$ cat src/rtl/fetch_pkg.sv
// Shared definitions for the instruction fetch slice.
//   XLEN_DEFAULT / RESET_PC_DEFAULT : default address width and reset fetch address
//   INSTR_W                         : instruction word width (fixed at 32)
//   fetch_state_e                   : fetch FSM states (RUN, FAULT)
//   fetch_entry_t                   : one fetch buffer entry {pc, instr}
package fetch_pkg;

  localparam int          XLEN_DEFAULT     = 32;
  localparam logic [31:0] RESET_PC_DEFAULT = 32'h0000_0000;
  localparam int          INSTR_W          = 32;

  typedef enum logic {
    RUN   = 1'b0,
    FAULT = 1'b1
  } fetch_state_e;

  typedef struct packed {
    logic [XLEN_DEFAULT-1:0] pc;
    logic [INSTR_W-1:0]      instr;
  } fetch_entry_t;

endpackage

$ cat src/rtl/fetch_fifo.sv
// Fetch buffer: circular FIFO with head/tail pointers and an occupancy count.
//   clk, rst    : clock, asynchronous active-low reset
//   flush       : synchronous clear, takes priority over push/pop
//   push, wdata : write wdata at the tail
//   pop         : advance the head
//   rdata       : head entry, read combinationally from storage
//   full, empty : occupancy flags
// The caller guarantees no push when full without a simultaneous pop, and no
// pop when empty. Push and pop together on a full buffer is legal: the tail
// slot equals the head slot, and the head moves past it at the same edge.
module fetch_fifo #(
  parameter int WIDTH = 64,
  parameter int DEPTH = 4
) (
  input  logic             clk,
  input  logic             rst,
  input  logic             flush,
  input  logic             push,
  input  logic             pop,
  input  logic [WIDTH-1:0] wdata,
  output logic [WIDTH-1:0] rdata,
  output logic             full,
  output logic             empty
);

  localparam int PTR_W = $clog2(DEPTH);
  localparam int CNT_W = PTR_W + 1;

  logic [WIDTH-1:0] mem_q [DEPTH];
  logic [PTR_W-1:0] head_q, head_d;
  logic [PTR_W-1:0] tail_q, tail_d;
  logic [CNT_W-1:0] count_q, count_d;

  // Pointers are exactly PTR_W bits, so modulo-DEPTH wrap is free.
  always_comb begin
    head_d  = head_q;
    tail_d  = tail_q;
    count_d = count_q;
    if (flush) begin
      head_d  = '0;
      tail_d  = '0;
      count_d = '0;
    end else begin
      if (push) tail_d = tail_q + PTR_W'(1);
      if (pop)  head_d = head_q + PTR_W'(1);
      case ({push, pop})
        2'b10:   count_d = count_q + CNT_W'(1);
        2'b01:   count_d = count_q - CNT_W'(1);
        default: count_d = count_q;
      endcase
    end
  end

  always_ff @(posedge clk or negedge rst) begin
    if (!rst) begin
      head_q  <= '0;
      tail_q  <= '0;
      count_q <= '0;
    end else begin
      head_q  <= head_d;
      tail_q  <= tail_d;
      count_q <= count_d;
    end
  end

  // Storage carries no reset; slots outside [head, tail) are don't-care.
  always_ff @(posedge clk) begin
    if (push && !flush) mem_q[tail_q] <= wdata;
  end

  assign rdata = mem_q[head_q];
  assign full  = (count_q == CNT_W'(DEPTH));
  assign empty = (count_q == '0);

endmodule

$ cat src/rtl/fetch_unit.sv
// Instruction fetch unit: PC register, RUN/FAULT FSM and a fetch buffer.
//   clk, rst                    : clock, asynchronous active-low reset
//   imem_addr / imem_rdata      : instruction memory request (combinational read)
//   redirect_valid, redirect_pc : branch/jump restart; misaligned target faults
//   id_ready                    : decode consumes the head entry
//   if_valid, if_instr, if_pc,
//   if_pc_plus4                 : head entry presented to decode
//   fetch_fault                 : misaligned redirect seen, fetch halted
module fetch_unit
  import fetch_pkg::*;
#(
  parameter int             XLEN       = XLEN_DEFAULT,
  parameter logic [XLEN-1:0] RESET_PC  = XLEN'(RESET_PC_DEFAULT),
  parameter int             FIFO_DEPTH = 4
) (
  input  logic            clk,
  input  logic            rst,
  output logic [XLEN-1:0] imem_addr,
  input  logic [31:0]     imem_rdata,
  input  logic            redirect_valid,
  input  logic [XLEN-1:0] redirect_pc,
  input  logic            id_ready,
  output logic            if_valid,
  output logic [31:0]     if_instr,
  output logic [XLEN-1:0] if_pc,
  output logic [XLEN-1:0] if_pc_plus4,
  output logic            fetch_fault
);

  localparam int ENTRY_W = XLEN + INSTR_W;

  fetch_state_e     state_q, state_d;
  logic [XLEN-1:0]  pc_q, pc_d;
  logic             push, pop, full, empty;
  logic [ENTRY_W-1:0] head_entry;

  // Redirect wins over everything: it blocks both push and pop this cycle.
  // A push is still allowed on a full buffer when the head pops at the same edge.
  assign pop  = !empty && id_ready && !redirect_valid;
  assign push = (state_q == RUN) && !redirect_valid && (!full || pop);

  always_comb begin
    state_d = state_q;
    pc_d    = pc_q;
    if (redirect_valid) begin
      pc_d    = redirect_pc;
      state_d = (redirect_pc[1:0] != 2'b00) ? FAULT : RUN;
    end else if (push) begin
      pc_d = pc_q + XLEN'(4);
    end
  end

  always_ff @(posedge clk or negedge rst) begin
    if (!rst) begin
      state_q <= RUN;
      pc_q    <= RESET_PC;
    end else begin
      state_q <= state_d;
      pc_q    <= pc_d;
    end
  end

  fetch_fifo #(
    .WIDTH (ENTRY_W),
    .DEPTH (FIFO_DEPTH)
  ) u_fifo (
    .clk   (clk),
    .rst   (rst),
    .flush (redirect_valid),
    .push  (push),
    .pop   (pop),
    .wdata ({pc_q, imem_rdata}),
    .rdata (head_entry),
    .full  (full),
    .empty (empty)
  );

  assign imem_addr   = pc_q;
  assign if_valid    = !empty;
  assign if_pc       = head_entry[ENTRY_W-1:INSTR_W];
  assign if_instr    = head_entry[INSTR_W-1:0];
  assign if_pc_plus4 = if_pc + XLEN'(4);
  assign fetch_fault = (state_q == FAULT);

endmodule

$ cat config.mk
export PLATFORM = ihp-sg13g2
export DESIGN_NAME = fetch_unit
export DESIGN_NICKNAME = d
export VERILOG_FILES = /design/src/rtl/fetch_pkg.sv /design/src/rtl/fetch_fifo.sv /design/src/rtl/fetch_unit.sv
export SDC_FILE = /design/constraint.sdc
export NUM_CORES = 1
export LEC_CHECK = 0
export BUFFER_PORTS_ARGS = -buffer_cell sg13g2_buf_2
export CORE_ASPECT_RATIO = 2
export CORE_MARGIN = 20
export CORE_UTILIZATION = 40
export DETAILED_ROUTE_END_ITERATION = 8
export MAX_ROUTING_LAYER = Metal4
export SYNTH_ARGS = -nofsm -noshare
export SYNTH_HDL_FRONTEND = slang
export SYNTH_SLANG_ARGS = --single-unit
$ cat constraint.sdc
create_clock -name clk -period 1.9 [get_ports clk]
set_input_delay 0.19 -clock clk [delete_from_list [all_inputs] [get_ports clk]]
set_output_delay 0.19 -clock clk [all_outputs]
set_load 0.01 [all_outputs]
# Yosys cells after proc, flatten, opt, wreduce, memory -nomap -nowiden
# Memory sizes are Yosys's and may differ from the RTL's.
# Cells that the tools add are included.
# word_totals
in_bits	68
wordCells	41
mem_bits_rw	256
regBits	40
output_inout_bits	130
memories	1
# classes
n_addsub	6
muxes	11
bitwise	1
eq_ne	3
n_reduce_logical	14
# mem_list
name	words	word_bits	read_ports	rd_ports_with_merged_regs	write_ports	line_no	source
u_fifo.mem_q	4	64	1	0	1	fetch_fifo.sv:29	logic [WIDTH-1:0] mem_q [DEPTH];
# op_table
cell	count
$add A32 B3 Y32 const B	2
$mux W32	2
$mux W2	4
$pmux W3 S2	1
$reduce_bool A2 Y1	3
$logic_and A1 B1 Y1	5
$add A2 B1 Y2 const B	2
$add A3 B1 Y3 const B	1
$eq A3 B3 Y1 const B	1
$logic_not A1 Y1	3
$logic_not A3 Y1	1
$mux W1	3
$mux W3	1
$reduce_bool A3 Y1	1
$sub A3 B1 Y3 const B	1
$eq A2 B1 Y1 const B	1
$eq A2 B2 Y1 const B	1
$logic_or A1 B1 Y1	1
$not A1 Y1	1

# Longest topological paths before layout
# Gate-level depths: netlist (run 1).
# depth
word_depth	9
mapped_depth	10
mapped_depth_nobuf	6

# By module
# A second synthesis (run 1) with hierarchy kept.
# hier_totals
cells_unflattened	959
area_unflattened_um2	26054.7
# modules_own_cells
mod	area_per_inst_um2	instances	cells_each	seq_area_each_um2
fetch_fifo	21747.4	1	663	12884.1
fetch_unit	4307.3	1	296	1616.6

# Worst setup path before layout (run 1)
# Ideal clock, no wire load.
# synth_path
path_kind	register -> output
startpoint	register u_fifo.head_q[0]
endpoint	output if_pc_plus4[31]
path_stages_with_launch	11
required_time_ps	1710
path_buffers	4
arrival_time_ps	1530
setup_slack_ps	180
path_cell_list	dfrbpq_1 buf_16 buf_16 mux4_1 and4_1 buf_8 nand4_1 buf_4 nor4_2 nand3_1 xnor2_1
# synth_via
elab_chain_cells	2
# synth_lines
element	line_no	source
start, declared	fetch_fifo.sv:30	logic [PTR_W-1:0] head_q, head_d;
start signal, assigned	fetch_fifo.sv:56	head_q <= '0;
start signal, assigned	fetch_fifo.sv:60	head_q <= head_d;
$mem_v2 Z4 W64	n/a	
net if_pc[4]	fetch_unit.sv:25	output logic [XLEN-1:0] if_pc,
$add A32 B3 Y32	fetch_unit.sv:82	assign if_pc_plus4 = if_pc + XLEN'(4);
end, declared	fetch_unit.sv:26	output logic [XLEN-1:0] if_pc_plus4,
# The timed path passes the listed nets, and every way through them passes these cells.

# Final worst setup path (run 1)
# layout_path
startpoint	register u_fifo.head_q[0]
endpoint	output if_pc_plus4[17]
# layout_via
elab_chain_cells	2
# layout_lines
element	line_no
$mem_v2 Z4 W64	n/a
$add A32 B3 Y32	fetch_unit.sv:82
# Every way passes these cells.

==> results.md, run 1 <==
* Worst-path clk slew at 0.02 ns
* IO Count at between 150 and 200
* Routed Antenna Nets at 0
* Area Growth Syn to Fin at 25.7%
* Failing checks: setup timing
* Area occupied by registers at between 10000 and 15000 um2
* WP data arrival at 1.90 ns
* TritonRoute pass-1 iters at 4
* Wire per inst at approximately 34 um
* Sw Ratio at roughly 19%
* Die W at approximately 220 um
* Vias in the first global route at 10400
* Initial DRC count at approximately 420
* Overflow after GRT at 0
* Number of synthesized register bits at 296
* Max Clk Rate at about 0.48 GHz
* Total vias in the final route at around 9500
* CP bufs+invs at 5
* CP required at 1.71 ns
* Yosys warns at 1
* Row cnt at 94
* Initial antenna violation count at 0
* TritonCTS clock tree: built
* RSZ-0062 raised after global routing: yes
* Clock Power Share at 29.3%
* Maximum vdd drop at 0.00563 V
* LEAKAGE at roughly 2200 nW
* Max-Cap Viols at 0
* Final antenna diode count at 0
* Syn Area/Cell at 24.9 um2
* Latest clock arrival within the worst-skew pair at 0.27 ns
* CP endpoint: if_pc_plus4[17]
* Clk sinks at between 200 and 300
* Pint at around 15 mW
* Largest net degree at the start of global routing at 9
* Cell count of the worst reg-to-reg path at 6
* Final Hold Fails at 0
* Share of layout cells above drive strength 1 at between 20% and 30%
* Root Buffer: buf_16
* Post-layout util at just over 50%
* CP delay by family, top: simple AND/OR/NAND/NOR gates
* Final-report max-slew violation count at 0
* Crit end category: output port
* Switch Pwr at 3.73 mW
* HP Class: in2reg
* Status: finished with violations
* Core Region at approximately 63000 um2
* Final period util at 110%
* H-tree depth at 3
* Part of the power in registers at between 50% and 60%
* Total CTS buffers at 46
* Crit path kind: reg2out
* Comb pwr share at 16.3%
* FF-to-FF End: imem_addr[26]$_DFFE_PN0P_
* R2r setup slk at approximately 0.20 ns
* GP Congestion at 0.699
* Most common cell after layout, fill and taps aside: dfrbpq_1
* Port Buf Inserts at between 150 and 200
* CP most frequent cell: buf_8
* CP Max Fanout at 7
* Crit. Startpoint: u_fifo.head_q[0]$_DFFE_PN0P_
* Tapcells at 0
* First-pass GRT wire length at between 80000 and 90000 um
* Detailed Route WL at 54300 um
* Starting Density at between 40% and 50%
* DR vias/cell at 5.92
* Critical path cell sequence: buf_16, mux4_1, and4_2, nand4_1, buf_8, buf_8, buf_8, nor3_2, nand2_1, xnor2_1, buf_2
* Worst-Margin Slew at 0.458 ns
* Full die area at 87200 um2
* Final WS setup at -0.186 ns
* DRC violations left at 0
* Global-route usage over all layers at a little under an eighth
* Min cycle time layout at between 2 and 2.5 ns
* Final setup violation count at 21
* Reg2reg start: imem_addr[2]$_DFFE_PN0P_
* Commonest cells after routing, fill and taps aside: dfrbpq_1, tiehi, mux2_1, buf_2, buf_1
* Crit-path max cell delay at 0.23 ns
* Max clock buf depth at 3
* Post-synth top flop: dfrbpq_1
* Max-fanout violation count at 0
* Slew HR at approximately 82%
* Fill count at roughly 3400
* Final net count at between 1500 and 2000
* Hpwl dp at around 43000 um
* Area of the multi-input gates at approximately 10000 um2
* CP Launch Type: register
* CP max stage cell: mux4_1
* Seq/Total Area, Yosys at about 57%
* Setup Skew at between 0.006 and 0.007 ns
* Synth cell types at 34
* Hold_buf cts at 0
* Synth Instances at ~1000
* Final hold slack at approximately 0.11 ns
* Cell Area, Synth at roughly 26000 um2
* PwrDens at between 500 and 600 nW/um2
* Die Span Y at about 400 um
* Levels on crit path at 11
## sequential cells by signal, indices dropped and copies added, names as in the netlist
name / count
fetch_fault: 1
u_fifo.head_q: 2
u_fifo.count_q: 3
u_fifo.tail_q: 2
imem_addr: 32
u_fifo.mem_q: 256
## metal layers
metal,global-route usage (%),part of all wire [%],wire (um)
Metal4,0.279,2.3,1250
Metal3,12.3,42,22900
Metal5,-,0,0
Metal2,21.6,56,30200
## Yosys cell counts (all sizes together), types with 16 or more instances
library cell / n / area, um2
nand3: 25 / 227
dfrbpq: 296 / 14500
nand2: 53 / 385
mux2: 255 / 4630
mux4: 64 / 2440
a21oi: 18 / 163
o21ai: 32 / 290
buf: 103 / 1060
inv: 16 / 87.1
xnor2: 21 / 305
nor2b: 18 / 163
nor2: 30 / 218
## cell type report
cell class,instances,area share [%]
inverters,16,0.287
tie cells,256,5.76
flip-flops and latches,296,45.0
repair buffers,377,10.9
multi-input cells,615,31.2
clock buffers,49,6.89
## cells by family (layout without fill, tap and decap cells)
group | count (synthesis) | in the layout | synth area share, %
XOR/XNOR | 35 | 35 | 1.98
buffers and inverters | 119 | 442 | 4.46
multiplexers | 319 | 319 | 27.5
other | 1 | 256 | 0.0283
AND/OR/NAND/NOR | 183 | 183 | 6.37
flip-flops | 296 | 296 | 56.5
AO/OA/AOI/OAI | 78 | 78 | 3.11
## worst min path at each step
| stage | from | to | slack, ns | cells after the start |
|---|---|---|---|---|
| 2_1_floorplan | u_fifo.mem_q[3][37]$_DFFE_PP_ | u_fifo.mem_q[3][37]$_DFFE_PP_ | 0.26 | 2 |
| 3_3_place_gp | u_fifo.mem_q[3][50]$_DFFE_PP_ | u_fifo.mem_q[3][50]$_DFFE_PP_ | 0.27 | 2 |
| 3_5_place_dp | u_fifo.mem_q[3][50]$_DFFE_PP_ | u_fifo.mem_q[3][50]$_DFFE_PP_ | 0.28 | 2 |
| 4_1_cts | redirect_pc[3] | imem_addr[3]$_DFFE_PN0P_ | 0.08 | 3 |
| 5_1_grt | redirect_pc[23] | imem_addr[23]$_DFFE_PN0P_ | 0.08 | 3 |
| 6_report | redirect_pc[3] | imem_addr[3]$_DFFE_PN0P_ | 0.11 | 3 |
## power by group through the flow
stage	clock network [mW]	registers (mW)	logic (mW)
5_1_grt	5.88	10.6	3.42
3_5_place_dp	0	10.5	3.11
3_3_place_gp	0	10.5	3.09
4_1_cts	5.67	10.5	3.17
6_report	5.63	10.5	3.12
2_1_floorplan	0	10.3	1.92
## worst min-delay path, cell delays in order
cell,delay [ns]
buf_2,0.07
inv_1,0.04
a21oi_1,0.05
## per-stage QoR
stage                     setup TNS [ns]  total power, mW  setup slack, ns  std cells  area, um2
final                              -2.44             19.2           -0.186       1609      32200
after detailed placement        -0.00177             13.6         -0.00177       1546      29700
after global routing               -5.30             19.9           -0.336       1609      32200
after floorplan                        0             12.2            0.180       1286      27500
after global placement          -0.00592             13.6         -0.00592       1546      29700
after CTS                          -3.27             19.3           -0.263       1604      32200
## timing repair
item	CTS	global route
setup buffers	10	6
gates cloned	0	0
pin swaps	11	9
setup endpoints to repair	50	37
resized for setup	31	13
Note: power is estimated with default switching activity, not from simulation.
==> run 2, diff against run 1 <==
Settings changed: ABC_AREA from default to 1, CTS_CLUSTER_SIZE from default to 5.
==> results.md, run 2 <==
* DR vias/cell at about 5.5
* CP required at roughly 1.7 ns
* Largest net degree at the start of global routing at 17
* Detailed Route WL at 59500 um
* R2r setup slk at -0.40 ns
* Starting Density at between 40% and 50%
* Seq/Total Area, Yosys at between 50% and 60%
* Share of layout cells above drive strength 1 at 18.8%
* Final WS setup at -1.05 ns
* Max-Cap Viols at 0
* Most common cell after layout, fill and taps aside: nand2_1
* Slew HR at 89.4%
* Post-synth top area share at between 50% and 60%
* Final net count at 2486
* Final-report max-slew violation count at 0
* Min cycle time layout at just under 3 ns
* Full die area at approximately 88000 um2
* Die Span Y at 400 um
* Tapcells at 0
* LEAKAGE at about 2000 nW
* Post-synth top flop: dfrbpq_1
* Total vias in the final route at roughly 13000
* Row cnt at 94
* Wire per inst at 24.5 um
* Metal3 track demand over resource at roughly an eighth
* Largest register FFs at roughly 260
* Commonest cells after routing, fill and taps aside: nand2_1, dfrbpq_1, buf_1, tiehi, o21ai_1
* Hold_buf cts at 0
* Area leader, netlist: dfrbpq_1
* GP Congestion at ~0.71
* IO Count at 198
* Most frequent cell after synthesis: nand2_1
* Final Hold Fails at 0
* RSZ-0062 raised after global routing: yes
* Synth Instances at 1640
* Global-route usage over all layers at between 10% and 20%
* Overflow after GRT at 0
* Metal4 usage at less than 1%
* Latest clock arrival within the worst-skew pair at 0.31 ns
* Placed insts at approximately 2300
* Number of synthesized register bits at approximately 300
* H-tree depth at 4
* Area contributors post-synth: dfrbpq_1, nand2_1, o21ai_1, a21oi_1, buf_1
* Syn Area/Cell at around 16 um2
* Final cell count without fillers at around 2400
* Port Buf Inserts at 197
* Crit end category: output port
* TritonRoute pass-1 iters at 5
* FF-to-FF End: imem_addr[10]$_DFFE_PN0P_
* Synth cell types at 33
* Reg2reg start: imem_addr[2]$_DFFE_PN0P_
* PwrDens at 713 nW/um2
* Status: finished with violations
* Register bank with the most flops: u_fifo.mem_q
* HP Class: in2async
* Cell count of the worst reg-to-reg path at 29
* Maximum vdd drop at approximately 0.032 V
* CP Launch Type: register
* Setup Skew at ~0.011 ns
* Grt peak-use layer: Metal2
* Clk sinks at just under 300
* Root Buffer: buf_16
* Final antenna diode count at 0
* Max Clk Rate at ~0.34 GHz
* Total CTS buffers at between 70 and 80
* DRC violations left at 0
* Final hold slack at a little over 0.08 ns
* Yosys warns at 1
* Initial antenna violation count at 0
* Final setup violation count at 41
* First-pass GRT wire length at ~90000 um
* List of most frequent post-synthesis cells: nand2_1, dfrbpq_1, o21ai_1
* Cell Area, Synth at around 26000 um2
* Worst-path clk slew at roughly 0.020 ns
* Area Growth Syn to Fin at 38.0%
* Final period util at 155%
* Die W at 220 um
* Hpwl dp at between 40000 and 50000 um
* Failing checks: fanout limit, setup timing
* Max-fanout violation count at 1
* Core Region at 63800 um2
* Worst-Margin Slew at 0.266 ns
* Metal2 Usage GRT at a little under a quarter
* TritonCTS clock tree: built
* Crit path kind: reg2out
* Initial DRC count at 600
* CP Max Fanout at 8
* WP data arrival at roughly 2.8 ns
* Max clock buf depth at 3
* Total design power at 25.4 mW
* Routed Antenna Nets at 0
* Vias in the first global route at around 13000
==> run 2: changes by cell type after synthesis, sizes merged, moves of 54 or more <==
cell   previous run  this run
mux4             64         0
nor2             30        98
mux2            255         1
nand2            53       396
a21oi            18       176
inv              16       121
o21ai            32       246
a22oi            15        69
==> run 2: cells by family (layout without fill, tap and decap cells) <==
logic type / count (synthesis) / count (layout) / synth area share (%)
other: 1 / 256 / 0.0281
AO/OA/AOI/OAI: 492 / 492 / 17.8
flip-flops: 296 / 296 / 56.1
AND/OR/NAND/NOR: 571 / 571 / 17.2
XOR/XNOR: 36 / 36 / 2.02
multiplexers: 1 / 1 / 0.0702
buffers and inverters: 243 / 776 / 6.84
==> run 2: what timing repair did <==
item,in CTS,in global routing
pin swaps,20,26
gates resized for setup,86,64
setup endpoints to repair,65,122
setup buffers,122,50
==> run 2: area by class of cell <==
| cell class | count | area [um2] |
|---|---|---|
| clock buffer | 88 | 3740 |
| clock inverter | 1 | 5.44 |
| fill | 3585 | 28100 |
| inverter | 121 | 713 |
| multi-input combinational | 1100 | 9700 |
| sequential | 296 | 14500 |
| tie | 256 | 1860 |
| timing repair buffer | 566 | 5150 |
==> run 2: routing by layer <==
metal   vias to the layer above  routed length, um
Metal3                      249              25000
Metal2                     6062              32700
Metal4                        0               1790
Metal1                     6999                  -
Metal5                        -                  0
==> run 2: power breakdown <==
part | switching (mW) | total [mW] | internal [mW]
clock network | 2.38 | 8.63 | 6.24
logic | 2.97 | 5.29 | 2.32
registers | 0.672 | 11.5 | 10.8
==> run 2: metrics by stage <==
stage | TNS (ns) | setup WS [ns] | area, um2 | utilization, %
floorplan | -7.92 | -0.597 | 27800 | -
finish | -19.21 | -1.05 | 35700 | 55.9
CTS | -23.25 | -1.03 | 35300 | 55.4
global route | -28.41 | -1.29 | 35700 | 55.9
global placement | -10.41 | -0.678 | 30800 | 48.2
detailed placement | -11.34 | -0.718 | 30800 | 48.2
==> run 2: how the worst max path moves through the flow <==
stage / depth (start not counted) / start / to
after floorplan: 16 / u_fifo.head_q[0]$_DFFE_PN0P_ / if_pc_plus4[29]
after global placement: 20 / u_fifo.head_q[0]$_DFFE_PN0P_ / if_pc_plus4[31]
after detailed placement: 18 / u_fifo.head_q[0]$_DFFE_PN0P_ / if_pc_plus4[29]
after CTS: 21 / u_fifo.head_q[0]$_DFFE_PN0P_ / if_pc_plus4[30]
after global routing: 24 / u_fifo.head_q[0]$_DFFE_PN0P_ / if_pc_plus4[30]
final: 23 / u_fifo.head_q[0]$_DFFE_PN0P_ / if_pc_plus4[29]
==> run 2: critical path: stages (launching register included) <==
cell and delay [ns]:
dfrbpq_2 0.24, inv_8 0.05, buf_16 0.07, nand2_2 0.05, nor2b_2 0.10, a21oi_2 0.07
buf_2 0.09, nand4_1 0.10, buf_2 0.12, nor3_2 0.09, nand4_1 0.12, buf_2 0.11
nor3_2 0.08, buf_1 0.10, nand4_1 0.11, buf_2 0.12, nor3_2 0.12, nand4_1 0.13
buf_2 0.12, nor3_2 0.09, buf_8 0.11, nand2_1 0.06, xnor2_1 0.11, buf_2 0.12
==> run 3, diff against run 2 <==
Settings changed: CORE_UTILIZATION 40 to 58, PLACE_DENSITY from default to 0.82.
==> results.md, run 3 (synthesis results as in run 2) <==
* Row cnt at 78
* Largest register FFs at approximately 260
* Hold Startpoint: redirect_pc[8]
* Fill count at approximately 1500
* Hold_buf cts at 0
* Wire per inst at ~28 um
* First-pass GRT wire length at about 100000 um
* Final Hold Fails at 0
* Worst-path clk slew at ~0.020 ns
* CP bufs+invs at 7
* Die Span Y at between 300 and 400 um
* Cell count of the worst reg-to-reg path at 24
* Crit-path max cell delay at roughly 0.23 ns
* Clk sinks at just under 300
* Switch Pwr at approximately 6.4 mW
* Core Region at ~44000 um2
* Share of layout cells above drive strength 1 at approximately 18%
* DR vias/cell at 6.13
* Die W at 189 um
* HP Class: in2reg
* H-tree depth at 4
* Hold Crit Depth at 3
* Maximum vdd drop at 0.0160 V
* Post-layout util at between 80% and 90%
* CP Launch Type: register
* Port Buf Inserts at ~200
* Failing checks: fanout limit, setup timing
* Max-Cap Viols at 0
* Final cell count without fillers at roughly 2400
* Full die area at between 60000 and 70000 um2
* TritonRoute pass-1 iters at 5
* WP data arrival at 2.84 ns
* Initial DRC count at between 1000 and 1500
* Final setup violation count at 49
* CP max stage cell: dfrbpq_2
* LEAKAGE at 846 nW
* GP Congestion at 0.720
* IO Count at ~200
* CP Max Fanout at 8
* Final WS setup at -1.13 ns
* Total CTS buffers at slightly below 80
* DRC violations left at 0
* Tapcells at 0
* RSZ-0062 raised after global routing: yes
* Hpwl dp at around 45000 um
* Comb pwr share at a little over a fifth
* FF-to-FF End: imem_addr[28]$_DFFE_PN0P_
* Detailed Route WL at between 60000 and 70000 um
* R2r setup slk at -0.55 ns
* Hold EP: imem_addr[8]$_DFFE_PN0P_
* Min cycle time layout at 3.03 ns
* Root Buffer: buf_16
* Critical path cell sequence: inv_8, buf_8, nand2_2, nand3_1, and2_2, nand4_1, nor3_2, nand4_1, buf_2, nor3_2, nand4_1, buf_2, nor3_2, nand4_1, buf_4, buf_2, nor4_2, xor2_1, buf_2
* Levels on crit path at 19
* Final net count at roughly 2500
* TritonCTS clock tree: built
* Setup Skew at between 0.01 and 0.015 ns
* Register bank with the most flops: u_fifo.mem_q
* CP delay by family, top: simple AND/OR/NAND/NOR gates
* Part of the power in registers at ~45%
* Final antenna diode count at 0
* Global-route usage over all layers at 19.2%
* Commonest cells after routing, fill and taps aside: nand2_1, buf_1, dfrbpq_1, tiehi, o21ai_1
* Pint at around 19 mW
* Total vias in the final route at 15000
* Crit path kind: reg2out
* Most common cell after layout, fill and taps aside: nand2_1
* Initial antenna violation count at 0
* Largest net degree at the start of global routing at 17
* Crit end category: output port
* Routed Antenna Nets at 0
* CP required at between 1.5 and 2 ns
* Max clock buf depth at 3
* Total design power at 25.8 mW
* Max Clk Rate at between 0.3 and 0.4 GHz
* Vias in the first global route at roughly 14000
* Status: finished with violations
* Reg2reg start: imem_addr[3]$_DFFE_PN0P_
* Max-fanout violation count at 1
* Final-report max-slew violation count at 0
* Clock Power Share at between 30% and 40%
* Final hold slack at around 0.088 ns
* Final period util at 160%
* Area Growth Syn to Fin at 37.9%
* Starting Density at between 50 and 60%
* Sw Ratio at 24.8%
* Placed insts at about 2300
* Worst-Margin Slew at approximately 0.29 ns
* Placement Setup Slack at -0.738 ns
* Slew HR at 88.5%
* PwrDens at 723 nW/um2
* Latest clock arrival within the worst-skew pair at 0.31 ns
* Overflow after GRT at 0
run 3: cell type report:
type | instances | area (um2) | share of cell area, %
timing repair buffer | 577 | 5120 | 14.4
clock buffer | 90 | 3760 | 10.5
multi-input combinational | 1100 | 9690 | 27.2
tie | 256 | 1860 | 5.21
sequential | 296 | 14500 | 40.7
inverter | 121 | 719 | 2.02
clock inverter | 1 | 5.44 | 0.0153
run 3: worst max-delay path by stage:
stage                                             from               to  slack, ns
after detailed placement  u_fifo.head_q[0]$_DFFE_PN0P_  if_pc_plus4[30]      -0.74
after floorplan           u_fifo.head_q[0]$_DFFE_PN0P_  if_pc_plus4[29]      -0.60
after global routing      u_fifo.head_q[0]$_DFFE_PN0P_  if_pc_plus4[28]      -1.34
after CTS                 u_fifo.head_q[0]$_DFFE_PN0P_  if_pc_plus4[28]      -1.04
after global placement    u_fifo.head_q[0]$_DFFE_PN0P_  if_pc_plus4[30]      -0.60
final                     u_fifo.head_q[0]$_DFFE_PN0P_  if_pc_plus4[28]      -1.13
run 3: routing by layer:
metal | global-route usage [%] | routed length [um]
Metal5 | - | 0
Metal4 | 2.08 | 7130
Metal3 | 17.0 | 24300
Metal2 | 39.2 | 36600
run 3: power by group through the flow:
| stage | Clock, mW | Sequential, mW | Combinational, mW |
|---|---|---|---|
| after detailed placement | 0 | 11.6 | 4.89 |
| after floorplan | 0 | 11.4 | 2.80 |
| final | 8.67 | 11.6 | 5.51 |
| after CTS | 8.61 | 11.6 | 5.32 |
| after global placement | 0 | 11.5 | 4.71 |
| after global routing | 8.92 | 11.7 | 6.04 |
run 3: tightest hold or removal path, delay by kind of cell:
| family | cells | cell delay [ns] |
|---|---|---|
| AND/OR/NAND/NOR | 2 | 0.09 |
| buffers and inverters | 1 | 0.06 |
run 3: what timing repair did:
item / 4_1_cts / 5_1_grt
pin swaps: 11 / 24
resized for setup: 74 / 68
endpoints found under the setup margin: 72 / 92
setup buffers: 101 / 28
run 3: through the flow:
stage | instance area, um2 | setup TNS (ns)
global route | 35700 | -31.36
floorplan | 27800 | -7.92
finish | 35700 | -23.35
detailed placement | 30900 | -14.63
global placement | 30900 | -10.74
CTS | 35600 | -24.36
